File: config.mk
export PLATFORM = ihp-sg13g2
export DESIGN_NAME = ahb_rr_arbiter
export DESIGN_NICKNAME = d
export VERILOG_FILES = /design/src/rtl/ahb_rr_arbiter.sv
export SDC_FILE = /design/constraint.sdc
export NUM_CORES = 1
export LEC_CHECK = 0
export ABC_AREA = 1
export BUFFER_PORTS_ARGS = -buffer_cell sg13g2_buf_1
export CAP_MARGIN = 20
export CORE_MARGIN = 25
export CORE_UTILIZATION = 59
export DETAILED_ROUTE_END_ITERATION = 8
export PLACE_DENSITY = 0.82
export SLEW_MARGIN = 40
export SYNTH_ARGS = -nofsm -noshare
export SYNTH_HDL_FRONTEND = slang
export SYNTH_SLANG_ARGS = --single-unit
File: constraint.sdc
create_clock -name HCLK -period 3.83 [get_ports HCLK]
set_input_delay 0.766 -clock HCLK [delete_from_list [all_inputs] [get_ports HCLK]]
set_output_delay 0.766 -clock HCLK [all_outputs]
set_load 0.005 [all_outputs]
File: src/rtl/ahb_rr_arbiter.sv
// Round-robin AHB bus arbiter with locked transfers, SPLIT masking and a tenure limit.
// Grant, HMASTER and HMASTLOCK are registered and change only on HREADY beats.
module ahb_rr_arbiter #(
  parameter int NUM_MASTERS    = 16,
  parameter int DEFAULT_MASTER = 0,
  parameter int HOLD_LIMIT     = 8
) (
  input  logic                   HCLK,
  input  logic                   HRESET,
  input  logic [NUM_MASTERS-1:0] HBUSREQx,
  input  logic [NUM_MASTERS-1:0] HLOCKx,
  input  logic [NUM_MASTERS-1:0] HSPLIT,
  input  logic [1:0]             HRESP,
  input  logic                   HREADY,
  output logic [NUM_MASTERS-1:0] HGRANTx,
  output logic [3:0]             HMASTER,
  output logic                   HMASTLOCK
);

  localparam int HW = (HOLD_LIMIT > 1) ? $clog2(HOLD_LIMIT) : 1;
  localparam logic [HW-1:0] HOLD_MAX = HW'(HOLD_LIMIT - 1);
  localparam logic [3:0] DEF_IDX = 4'(DEFAULT_MASTER);
  localparam logic [NUM_MASTERS-1:0] DEF_GNT = NUM_MASTERS'(1) << DEFAULT_MASTER;

  logic [3:0]             owner;
  logic [3:0]             rr_ptr;
  logic [HW-1:0]          hold_cnt;
  logic [NUM_MASTERS-1:0] split_mask;

  logic [NUM_MASTERS-1:0] split_set;
  logic [NUM_MASTERS-1:0] mask_nxt;
  logic [NUM_MASTERS-1:0] elig;
  logic [NUM_MASTERS-1:0] others;
  logic [NUM_MASTERS-1:0] gnt_nxt;
  logic [15:0]            elig16;
  logic                   owner_elig;
  logic                   owner_lock;
  logic                   retain;
  logic                   found;
  logic [3:0]             winner;
  logic [4:0]             idx;

  always_comb begin
    for (int i = 0; i < NUM_MASTERS; i++)
      split_set[i] = (HRESP == 2'b11) && (HMASTER == 4'(i));
    // a resume in the same beat as a new SPLIT wins
    mask_nxt   = (split_mask | split_set) & ~HSPLIT;
    elig       = HBUSREQx & ~mask_nxt;
    elig16     = 16'(elig);
    others     = elig & ~HGRANTx;
    owner_elig = |(elig & HGRANTx);
    owner_lock = |(HLOCKx & HGRANTx);
    retain     = owner_elig && (owner_lock || (hold_cnt < HOLD_MAX) || (others == '0));
  end

  // rr_ptr always tracks the owner, so scanning from rr_ptr+1 visits the owner last
  always_comb begin
    found  = 1'b0;
    winner = DEF_IDX;
    idx    = '0;
    for (int k = 1; k <= NUM_MASTERS; k++) begin
      idx = {1'b0, rr_ptr} + 5'(k);
      if (idx >= 5'(NUM_MASTERS))
        idx = idx - 5'(NUM_MASTERS);
      if (!found && elig16[idx[3:0]]) begin
        found  = 1'b1;
        winner = idx[3:0];
      end
    end
    for (int i = 0; i < NUM_MASTERS; i++)
      gnt_nxt[i] = (winner == 4'(i));
  end

  always_ff @(posedge HCLK) begin
    if (HRESET) begin
      HGRANTx    <= DEF_GNT;
      owner      <= DEF_IDX;
      HMASTER    <= DEF_IDX;
      HMASTLOCK  <= 1'b0;
      split_mask <= '0;
      rr_ptr     <= DEF_IDX;
      hold_cnt   <= '0;
    end else if (HREADY) begin
      split_mask <= mask_nxt;
      HMASTER    <= owner;
      HMASTLOCK  <= owner_lock;
      if (retain) begin
        if (hold_cnt < HOLD_MAX)
          hold_cnt <= hold_cnt + 1'b1;
      end else begin
        HGRANTx <= gnt_nxt;
        owner   <= winner;
        if (winner != owner) begin
          rr_ptr   <= winner;
          hold_cnt <= '0;
        end
      end
    end
  end

endmodule

* Word-level counts from Yosys, hierarchy flattened *
Index checks and enable logic that the tools add are counted.
W data, S select, Z words.

cells by class
  $add $sub $neg = 33
  $lt $le $gt $ge = 33
  eq/ne operators = 33
  multiplexer cells = 82
  bitwise operators = 10
  reduce and logical (&&, ||, !) cells = 58

operator list
  kind                   count
  $mux W4                32
  $and A16 B16 Y16       5
  $ge A5 B5 Y1 const B   16
  $lt A4 B5 Y1 const B   16
  $bmux W1 S4            16
  $eq A4 B4 Y1 const B   16
  $sub A4 B1 Y4 const B  16
  $not A16 Y16           3
  $add A4 B4 Y5 const B  8
  $eq A4 B3 Y1 const B   8
  $logic_and A1 B1 Y1    32
  $reduce_or A16 Y1      2
  $mux W1                31
  $add A4 B3 Y5 const B  4
  $eq A4 B2 Y1 const B   4
  $logic_not A16 Y1      1
  $or A16 B16 Y16        1
  $logic_not A1 Y1       15
  $add A4 B2 Y5 const B  2
  $mux W3                3
  $eq A4 B1 Y1 const B   2
  $logic_not A4 Y1       2
  $reduce_and A3 Y1      2
  $add A4 B1 Y5 const B  1
  other kinds (10)       11

storage, ports and cells
  bits in registers = 48
  word-level logic and storage cells = 256

* Logic depth before layout (Yosys ltp) *
Gate-level depths: netlist (run 1).

  depth after elaboration = 57
  mapped depth = 33

* Least setup slack after synthesis (run 1) *
OpenSTA, ideal clock, no wires.

  path kind = input to register
  start point = input HRESP[1]
  end point = register hold_cnt[1]
  arrival time = 3.046 ns
  slack = 0.665 ns
  stages = 27
  cell sequence = nand2_2 nor3_2 nand2_1 nand2b_2 nand2b_2 nand3_1 nand3_1 nand3_1 nand2_2 nand2_1 nand2_2 nor2_2 nand4_1 nor3_2 nand4_1 nor3_2 nand4_1 nand2b_1 nand2_1 nand2_2 nand2_2 nand2_1 nand3_1 nand2_2 nand2_2 nand2_1 nor2b_2

between the ends
  word-level cells in the longest chain between the ends = 57

ends and longest elaborated chain
  what                           line  source
  from (decl)                    13    input logic [1:0] HRESP,
  $eq A2 B2 Y1 *                 45    split_set[i] = (HRESP == 2'b11) && (HMASTER == 4'(i));
  $logic_and A1 B1 Y1            45
  $or A16 B16 Y16 *              47    mask_nxt = (split_mask | split_set) & ~HSPLIT;
  $and A16 B16 Y16 *             47
  $not A16 Y16 *                 48    elig = HBUSREQx & ~mask_nxt;
  $and A16 B16 Y16 *             48
  $bmux W1 S4                    65    if (!found && elig16[idx[3:0]]) begin
  $mux W1 (implied by the code)  65
  [... 41 more ...]              -
  $logic_and A1 B1 Y1            65
  $mux W1                        65
  $logic_not A1 Y1               65
  $logic_and A1 B1 Y1            65
  $mux W4                        65
  $ne A4 B4 Y1                   93    if (winner != owner) begin
  $reduce_bool A2 Y1 (no line)   -
  $reduce_and A3 Y1 (no line)    -
  to (signal assigned)           89    hold_cnt <= hold_cnt + 1'b1;
  to (decl)                      27    logic [HW-1:0] hold_cnt;

Every way passes the cells marked *; elsewhere a longest branch is shown, timed or not. The select of a mux whose other input is x is not followed.
A chain may end at the register's enable or synchronous reset.

* Final worst setup path (run 1) *
  start point = input HRESP[0]
  end point = register hold_cnt[1]

The elaborated chain is that of the path after synthesis.

==> flow_summary.ini, run 1 <==
[critical_path]
critPathKind = primary input to flip-flop
max_stage_delay_ns = 0.23
crit_arrival_ns = 3.81
cpMostUsedCell = nand2_2
crit_required_ns = 3.95
critical-path-slowest-cell = nand4_1
worst_setup_path_start_kind = primary input
crit_fanout = 6
endpoint_kind = flip-flop
ff2ff_path_depth = 26

[sta]
fin_hold_ws_ns = 0.313
period_needed_ns = 3.68
setup_violations = 0
drv_fanout = 0
skew_ns = 0.00832
timing.final.crit_share_pct = 96.1
finalHoldViolCount = 0
fmax_mhz = 272
relSlewSlack_pct = 84.3
worstMarginPinSlew_ns = 0.393
drv_slew = 0

[floorplan]
core_um2 = 13100
pin_count = 74
tap_cells = 0
die_h_um = 166
die_area_um2 = 27500
initial_core_util_pct = 60.5
core.rowCount = 30
die_w_um = 166

[power_and_ir_drop]
power_density_nw_per_um2 = 296
static-leakage-power_nw = 286
peakVddDrop_mv = 4.27

[hold_path]
hold-path-cell-count = 2
hp-class = flip-flop to flip-flop

[cts]
clock_latency_ns = 0.24
h-tree-depth = 3
cts_tree = done
clk_pin_slew_ns = 0.05
postCtsHoldBufs = 0
clock-sinks = 48
root_buffer = buf_4
cts_buffers = 9
cts_buffer_depth = 2

[placed_design]
dp_hpwl_um = 17000
portBuffers = 73
gp_congestion = 0.564

[grt]
grt_overflow = 0
grt.total_usage_pct = 9.78
grt_max_degree = 9
antenna_found_initial = 0
grt_pass1_vias = 4911
grt_pass1_wl_um = 31800

[synthesis]
synthCells = 697
ys_ff_latch = 48
synth_cell_types = 32
syn-cell-area_um2 = 7910
ys_warn_count = 1
synth-seq-area-share_pct = 29.7
syn_avg_cell_area_um2 = 11.3

[routing]
routedWlPerCell_um = 24.1
firstDrtPassIters = 4
antenna_left = 0
via_count = 5169
first_iter_violations = 359
drc_errors = 0
wl_um = 20400
vias_per_cell = 6.12

[run_status]
status = complete, no violations

[final_layout]
n_fill_cell = 708
n_antenna_cell = 0
area_growth_pct = 13.8
drive_gt1_share_pct = 8.88
final_nets = 900
final_core_util_pct = 68.9

[run]
maxCapViolations = 0
==> cells by family after synthesis <==
logic type             Yosys count  synth area share (%)
AO/OA/AOI/OAI                  105                  13.1
XOR/XNOR                         7                  1.28
buffers and inverters          104                  8.65
flip-flops                      48                  29.7
other                            1                0.0918
AND/OR/NAND/NOR                432                  47.1
==> final timing paths <==
| path | startpoint | end | slack, ns |
|---|---|---|---|
| setup / recovery | HRESP[0] | hold_cnt[1] | 0.15 |
| hold / removal | rr_ptr[3] | rr_ptr[3] | 0.31 |
| setup reg to reg | rr_ptr[1] | hold_cnt[1] | 0.42 |
| hold reg to reg | rr_ptr[3] | rr_ptr[3] | 0.31 |
==> through the flow <==
stage	worst slack (ns)	TNS [ns]	power, mW	cell area [µm²]	cells
final	0.148	0	2.67	9000	845
after global routing	-0.0384	-0.125	2.87	9000	845
after CTS	0.210	0	2.59	8880	831
after detailed placement	-0.0363	-0.0370	2.39	8750	822
after global placement	0.183	0	2.33	8750	822
after floorplan	0.665	0	2.00	8250	744
==> registers in the layout, summed over array words and instances, names as in the netlist <==
| signal | count |
|---|---|
| HGRANTx | 16 |
| split_mask | 16 |
| owner | 4 |
| HMASTER | 4 |
| HMASTLOCK | 1 |
| rr_ptr | 4 |
| hold_cnt | 3 |
==> worst max-delay path: cells and delay by family <==
family	cells	cell delay, ns
AND/OR/NAND/NOR	27	2.86
buffers and inverters	2	0.16
==> report_power, final <==
part           total [mW]  internal [mW]  switching (mW)
sequential          0.869          0.803          0.0668
clock               0.202         0.0866           0.115
combinational        1.59          0.543            1.05
==> per-layer routing <==
layer | vias to the layer above | wire (µm) | track usage, %
Metal5 | - | 82 | 0.101
Metal2 | 2316 | 9790 | 24.6
Metal4 | 8 | 1470 | 0.399
Metal1 | 2579 | - | -
Metal3 | 266 | 9030 | 15.1
==> synth_stat cells <==
| library cell | count | area [µm²] |
|---|---|---|
| nand2b_1 | 13 | 118 |
| inv_2 | 5 | 36.3 |
| a21o_1 | 1 | 12.7 |
| nor2b_1 | 18 | 163 |
| nand3_1 | 109 | 989 |
| dfrbpq_1 | 48 | 2350 |
| a21oi_1 | 46 | 417 |
| nand4_1 | 15 | 163 |
| nand2b_2 | 7 | 102 |
| nand2_1 | 171 | 1240 |
| xor2_1 | 1 | 14.5 |
| nand2_2 | 24 | 261 |
| nor3_2 | 4 | 65.3 |
| nor3_1 | 9 | 81.6 |
| buf_1 | 12 | 87.1 |
| a22oi_1 | 13 | 141 |
| and2_1 | 9 | 81.6 |
| buf_2 | 1 | 9.07 |
| a221oi_1 | 3 | 43.5 |
| nor2_1 | 36 | 261 |
| inv_4 | 2 | 21.8 |
| nor2b_2 | 5 | 63.5 |
| xnor2_1 | 6 | 87.1 |
| buf_4 | 4 | 58.1 |
| tiehi | 1 | 7.26 |
| inv_1 | 78 | 425 |
| nor4_1 | 3 | 32.7 |
| buf_8 | 2 | 47.2 |
| nor2_2 | 7 | 76.2 |
| a21oi_2 | 8 | 116 |
| nand3b_1 | 2 | 25.4 |
| o21ai_1 | 34 | 308 |
==> area by class of cell <==
cell class,instances,area [µm²],area share (%)
Clock buffer,9,131,1.45
Inverter,85,483,5.36
Multi-Input combinational cell,544,4880,54.2
Sequential cell,48,2350,26.1
Tie cell,48,348,3.87
Timing Repair Buffer,111,807,8.97
==> timing repair <==
item,CTS,global route
setup endpoints to repair,0,6
resized for setup,0,4
setup buffers,0,14
==> layout by cell type, fill, tap and decap left out, types with 2 or more instances in the layout <==
master    netlist  final
nor3_1          9      8
nand2_2        24     26
inv_2           5      5
buf_1          12    110
xnor2_1         6      6
inv_1          78     78
and2_1          9      9
nand2b_1       13     13
nor4_1          3      3
o21ai_1        34     34
nand3b_1        2      2
nand2_1       171    169
a22oi_1        13     13
nand3_1       109    109
nand2b_2        7      7
nor3_2          4      5
buf_4           4      9
nor2b_2         5      5
nor2b_1        18     18
inv_4           2      2
a21oi_1        46     46
a21oi_2         8      8
dfrbpq_1       48     48
nand4_1        15     15
tiehi           1     48
nor2_1         36     36
nor2_2          7      7
a221oi_1        3      3
Power figures use the tool's default switching activity.
==> inputs of run 2 (changes only) <==
--- a/config.mk
+++ b/config.mk
@@ -8,8 +8,10 @@
 export ABC_AREA = 1
 export BUFFER_PORTS_ARGS = -buffer_cell sg13g2_buf_1
 export CAP_MARGIN = 20
+export CELL_PAD_IN_SITES_DETAIL_PLACEMENT = 2
+export CELL_PAD_IN_SITES_GLOBAL_PLACEMENT = 2
 export CORE_MARGIN = 25
-export CORE_UTILIZATION = 59
+export CORE_UTILIZATION = 35
 export DETAILED_ROUTE_END_ITERATION = 8
 export PLACE_DENSITY = 0.82
 export SLEW_MARGIN = 40
==> run 2 against run 1 <==
The flow now finishes with violations (negative setup slack). Flip-flop and latch count stayed put. Combinational power is 11% higher. Clock-buffer cell count stayed put. Sequential power is 1% higher. Global-route usage is 0.87 points lower. Sequential share of layout area is 1.2 points lower. Total power is 11% higher. Cell area is 4.7% higher. Clock skew is 0.0038 ns lower. Largest cell class unchanged. Highest routed layer is now Metal4.
==> flow_summary.ini, run 2 (same netlist as run 1, synthesis figures left out) <==
[run_status]
violations = negative setup slack
status = finished, violations left

[critical_path]
worst-path-buf-inv = 4
worst_setup_path_start_kind = primary input
crit_family = simple AND/OR/NAND/NOR gates
max_stage_delay_ns = 0.21
crit_required_ns = 3.89
crit_arrival_ns = 3.95
crit_fanout = 6
critical-path-slowest-cell = nand4_1
endpoint_kind = flip-flop
cpMostUsedCell = nand2_2
critPathKind = primary input to flip-flop

[floorplan]
initial_core_util_pct = 35.8
die_w_um = 200
core.rowCount = 39
core_um2 = 22100
pin_count = 74
die_h_um = 200
die_area_um2 = 40100
tap_cells = 0

[final_layout]
area_growth_pct = 19.2
final_nets = 926
drive_gt1_share_pct = 11.6
final_common_cell = nand2_1
postLayoutCellArea_um2 = 9420
layoutNonFillerInstCount = 871
n_fill_cell = 1648
final_core_util_pct = 42.7
final_cell_mix = nand2_1, buf_1, nand3_1, inv_1
largestRegisters = HGRANTx (16), split_mask (16)
n_antenna_cell = 0

[cts]
clock-sinks = 48
cts_tree = done
cts_buffers = 9
h-tree-depth = 3
root_buffer = buf_8
clock_latency_ns = 0.18
postCtsHoldBufs = 0
cts_buffer_depth = 2
clk_pin_slew_ns = 0.03

[routing]
wl_metal3_um = 11500
vias_per_cell = 5.96
firstDrtPassIters = 5
antenna_left = 0
metal4WireLength_um = 615
wl_um = 27400
wl_metal2_um = 15200
first_iter_violations = 292
via_count = 5192
routedWlPerCell_um = 31.4
drc_errors = 0

[sta]
drv_fanout = 0
finalSetupTns_ns = -0.224
finalHoldViolCount = 0
rsz0062_at_grt = true
setup_violations = 5
period_needed_ns = 3.89
fin_hold_ws_ns = 0.304
fmax_mhz = 257
skew_ns = 0.00449
worstMarginPinSlew_ns = 0.326
drv_slew = 0
relSlewSlack_pct = 87.0
timing.final.crit_share_pct = 102
fin_ws_ns = -0.0612

[grt]
grt_max_degree = 9
grt_overflow = 0
grt_pass1_wl_um = 39500
grt.total_usage_pct = 8.91
grt_pass1_vias = 5468
antenna_found_initial = 0

[power_and_ir_drop]
switching_share_pct = 46.6
seqPwrFrac_pct = 29.8
static-leakage-power_nw = 790
internal_power_mw = 1.58
power_density_nw_per_um2 = 314
peakVddDrop_mv = 5.38
clkPwrFrac_pct = 10.3
pwr-share-comb_pct = 59.9
p_switching_mw = 1.38

[placed_design]
dp_cells = 823
portBuffers = 73
dp_hpwl_um = 22200
dpl-instance-area_um2 = 8760
gp_congestion = 0.534

[run]
maxCapViolations = 0

[hold_path]
hp-class = flip-flop to flip-flop
## run 2: cell types whose count changed in the layout (fill, tap and decap cells not counted), moves of 3 or more
cell	delta
nor2b_1	-4
buf_4	-9
buf_8	+11
nand2_1	-12
nand2_2	+12
buf_2	+3
nor2_1	-3
nor2b_2	+4
buf_1	+20
nor2_2	+3
## run 2: per-stage QoR
stage / power (mW) / setup WS (ns)
CTS: 2.81 / 0.0138
global placement: 2.41 / -0.0369
global route: 3.18 / -0.232
finish: 2.96 / -0.0612
floorplan: 2.00 / 0.665
detailed placement: 2.49 / -0.274
## run 2: power by group through the flow
stage / Sequential (mW) / Combinational (mW) / Clock, mW
6_report: 0.880 / 1.77 / 0.306
5_1_grt: 0.891 / 1.95 / 0.335
4_1_cts: 0.881 / 1.61 / 0.312
3_5_place_dp: 0.887 / 1.60 / 0
3_3_place_gp: 0.883 / 1.52 / 0
2_1_floorplan: 0.848 / 1.15 / 0
## run 2: path summary, 6_finish.rpt
| check | start | end | slack (ns) | cells after the start |
|---|---|---|---|---|
| worst min-delay path | rr_ptr[3] | rr_ptr[3] | 0.30 | 2 |
| worst max-delay path | HRESP[0] | hold_cnt[2] | -0.06 | 31 |
| worst min register to register | rr_ptr[3] | rr_ptr[3] | 0.30 | 2 |
| worst max register to register | rr_ptr[1] | hold_cnt[2] | 0.33 | 29 |
## run 2: repair_timing
| action | 4_1_cts | 5_1_grt |
|---|---|---|
| hold endpoints to repair | 0 | 0 |
| setup endpoints to repair | 3 | 13 |
| resized for setup | 1 | 31 |
| cloned | 0 | 0 |
| setup buffers | 6 | 33 |
| pin swaps | 3 | 22 |
## run 2: cell type report
cell class | count | area, µm² | area share [%]
repair buffers | 137 | 1070 | 11.4
multi-input cells | 544 | 4960 | 52.6
clock buffers | 9 | 212 | 2.25
flip-flops and latches | 48 | 2350 | 25.0
inverters | 85 | 483 | 5.12
tie cells | 48 | 348 | 3.70
## run 2: routing by layer
metal   track usage (%)  part of all wire (%)  vias up
Metal3             13.7                    42       96
Metal2             22.9                    56     2461
Metal1                -                     -     2635
Metal4           0.0447                   2.2        0
Metal5                0                     0        -
## run 2: worst min-delay path, stage by stage, from the launching register on
cell and delay (ns):
dfrbpq_1 0.18, nor2_1 0.06, nor3_1 0.03
==> inputs of run 3 (changes only) <==
--- a/config.mk
+++ b/config.mk
@@ -5,13 +5,12 @@
 export SDC_FILE = /design/constraint.sdc
 export NUM_CORES = 1
 export LEC_CHECK = 0
-export ABC_AREA = 1
 export BUFFER_PORTS_ARGS = -buffer_cell sg13g2_buf_1
 export CAP_MARGIN = 20
 export CELL_PAD_IN_SITES_DETAIL_PLACEMENT = 2
 export CELL_PAD_IN_SITES_GLOBAL_PLACEMENT = 2
 export CORE_MARGIN = 25
-export CORE_UTILIZATION = 35
+export CORE_UTILIZATION = 38
 export DETAILED_ROUTE_END_ITERATION = 8
 export PLACE_DENSITY = 0.82
 export SLEW_MARGIN = 40
==> run 3 against run 2 <==
The flow now finishes without violations. Via count increased by 43%. Total power rose by 17%. Clock skew up 0.0022 ns. Synthesized cell count is 21% higher. Area after synthesis up 36%. Clock power increased by 3%. Flip-flop and latch count unchanged. Combinational power increased by 31%. Critical path type unchanged. Critical endpoint is now rr_ptr[1]. Largest cell class unchanged. Highest routed layer is now Metal5.
==> flow_summary.ini, run 3 <==
[floorplan]
core.rowCount = 44
die_w_um = 218
die_h_um = 218
pin_count = 74
die_area_um2 = 47700
tap_cells = 0
initial_core_util_pct = 38.6
core_um2 = 27900

[routing]
drc_errors = 0
via_count = 7410
antenna_left = 0
routedWlPerCell_um = 38.8
first_iter_violations = 559
firstDrtPassIters = 5
vias_per_cell = 7.27
wl_um = 39500

[synthesis]
synth_top_cell_area_share_pct = 21.8
synthCells = 846
ys_ff_latch = 48
synthTopCellsByArea = dfrbpq_1, mux4_1, nor2_1
syn-cell-area_um2 = 10800
yosys_most_used_dff = dfrbpq_1
syn_avg_cell_area_um2 = 12.7
synth_area_leader_cell = dfrbpq_1
synth_cell_types = 39
ys_warn_count = 1
ys_top_cells_by_count = nor2_1, o21ai_1, nand2_1
synth-seq-area-share_pct = 21.8
synth_most_common_cell = nor2_1

[sta]
finalHoldViolCount = 0
period_needed_ns = 3.73
drv_fanout = 0
drv_slew = 0
skew_ns = 0.00666
relSlewSlack_pct = 78.8
timing.final.crit_share_pct = 97.4
finalSetupTns_ns = 0
fmax_mhz = 268
worstMarginPinSlew_ns = 0.531
setup_violations = 0

[critical_path]
endpoint_kind = flip-flop
r2r-start = rr_ptr[2]
ff2ff_path_depth = 17
reg2reg_slack_ns = 0.33
crit_fanout = 6
crit_required_ns = 3.88
r2r_end = rr_ptr[1]
crit_arrival_ns = 3.78
worst_setup_path_start_kind = primary input
critPathKind = primary input to flip-flop

[run_status]
status = complete, no violations

[cts]
h-tree-depth = 3
clock-sinks = 48
cts_buffers = 9
clk_pin_slew_ns = 0.03
clock_latency_ns = 0.18
root_buffer = buf_8
cts_buffer_depth = 2
cts_tree = done

[hold_path]
holdPathEnd = split_mask[6]
hp-start = split_mask[6]
hold-path-cell-count = 2
hp-class = flip-flop to flip-flop

[final_layout]
final_core_util_pct = 43.2
final_common_cell = buf_1
final_nets = 1074
layoutNonFillerInstCount = 1019
drive_gt1_share_pct = 4.71
final_cell_mix = buf_1, nor2_1, o21ai_1, nand2_1, a22oi_1
largestRegisters = HGRANTx (16), split_mask (16)
area_growth_pct = 12.0
n_antenna_cell = 0

[grt]
grt_max_degree = 9
grt_overflow = 0
antenna_found_initial = 0
grt_pass1_wl_um = 57900
grt.total_usage_pct = 10.7
grt_pass1_vias = 7608

[power_and_ir_drop]
peakVddDrop_mv = 4.10
static-leakage-power_nw = 997
power_density_nw_per_um2 = 288

[placed_design]
dp_cells = 996
gp_congestion = 0.572
dp_hpwl_um = 33000
portBuffers = 73

[run]
maxCapViolations = 0
## run 3: cell count changes after synthesis, moves of 25 or more
cell and delta:
nand2_1 -111, nand3_1 -74, nor2_1 +60, a221oi_1 +42, nor3_1 +39, inv_1 -38
a22oi_1 +37, buf_1 +33, o21ai_1 +31, nand2b_1 +25
## run 3: power breakdown
group | internal (mW) | switching (mW) | total (mW)
clock | 0.173 | 0.141 | 0.315
sequential | 0.769 | 0.0649 | 0.834
combinational | 0.855 | 1.47 | 2.32
total | 1.80 | 1.67 | 3.47
## run 3: worst max path at each step
stage	start	to	slack, ns	cells after the start
3_3_place_gp	HRESP[1]	HGRANTx[4]	0.02	16
5_1_grt	HRESP[0]	rr_ptr[1]	-0.06	18
4_1_cts	HRESP[0]	rr_ptr[1]	0.07	17
2_1_floorplan	HRESP[1]	rr_ptr[3]	0.51	19
3_5_place_dp	HRESP[0]	rr_ptr[1]	-0.11	17
6_report	HRESP[0]	rr_ptr[1]	0.1	20
## run 3: critical path: stages
cell and delay [ns]:
buf_1 0.10, nand3_1 0.11, buf_4 0.12, buf_1 0.10, nor4_1 0.24, nor2_1 0.21
mux4_1 0.28, mux4_1 0.26, a21oi_2 0.09, buf_1 0.14, and3_1 0.16, and2_1 0.12
a221oi_1 0.12, buf_1 0.12, a22oi_1 0.18, nand2_1 0.12, a221oi_1 0.19, buf_1 0.17
o21ai_1 0.10, a21oi_2 0.08
## run 3: final cells by class
type,count,area (µm²)
timing repair buffer,196,1480
tie,48,348
inverter,41,225
multi-input combinational,677,7460
clock buffer,9,212
sequential,48,2350
fill,2028,15900
## run 3: routing by layer
layer,vias to the layer above,routed length (µm),share of wire (%),track usage [%]
Metal5,-,41,0.10,0
Metal3,274,18000,45,17.4
Metal2,3668,19300,49,26.0
Metal4,4,2170,5.5,0.441
Metal1,3464,-,-,-
## run 3: logic make-up after synthesis
logic type                share of synthesized area [%]
and+or+nand+nor                                    35.9
xor gates and xnor gates                           1.21
other                                            0.0673
DFF                                                21.8
muxes                                              10.1
buffers and inverters                              9.00
AOI/OAI and AO/OA                                  21.8
## run 3: repair_timing
action / 4_1_cts / 5_1_grt
hold buffers: 0 / 0
endpoints found under the setup margin: 0 / 22
setup buffers: 0 / 14
gates resized for setup: 0 / 3
endpoints found under the hold margin: 0 / 0
## run 3: metrics by stage
stage / cell area (µm²) / setup slack (ns) / total power, mW / hold WS (ns)
global route: 12100 / -0.0553 / 3.68 / 0.319
finish: 12100 / 0.0984 / 3.47 / 0.307
global placement: 11700 / 0.0245 / 3.00 / 0.296
CTS: 11900 / 0.0654 / 3.39 / 0.306
detailed placement: 11700 / -0.113 / 3.06 / 0.294
floorplan: 11100 / 0.512 / 2.40 / 0.277
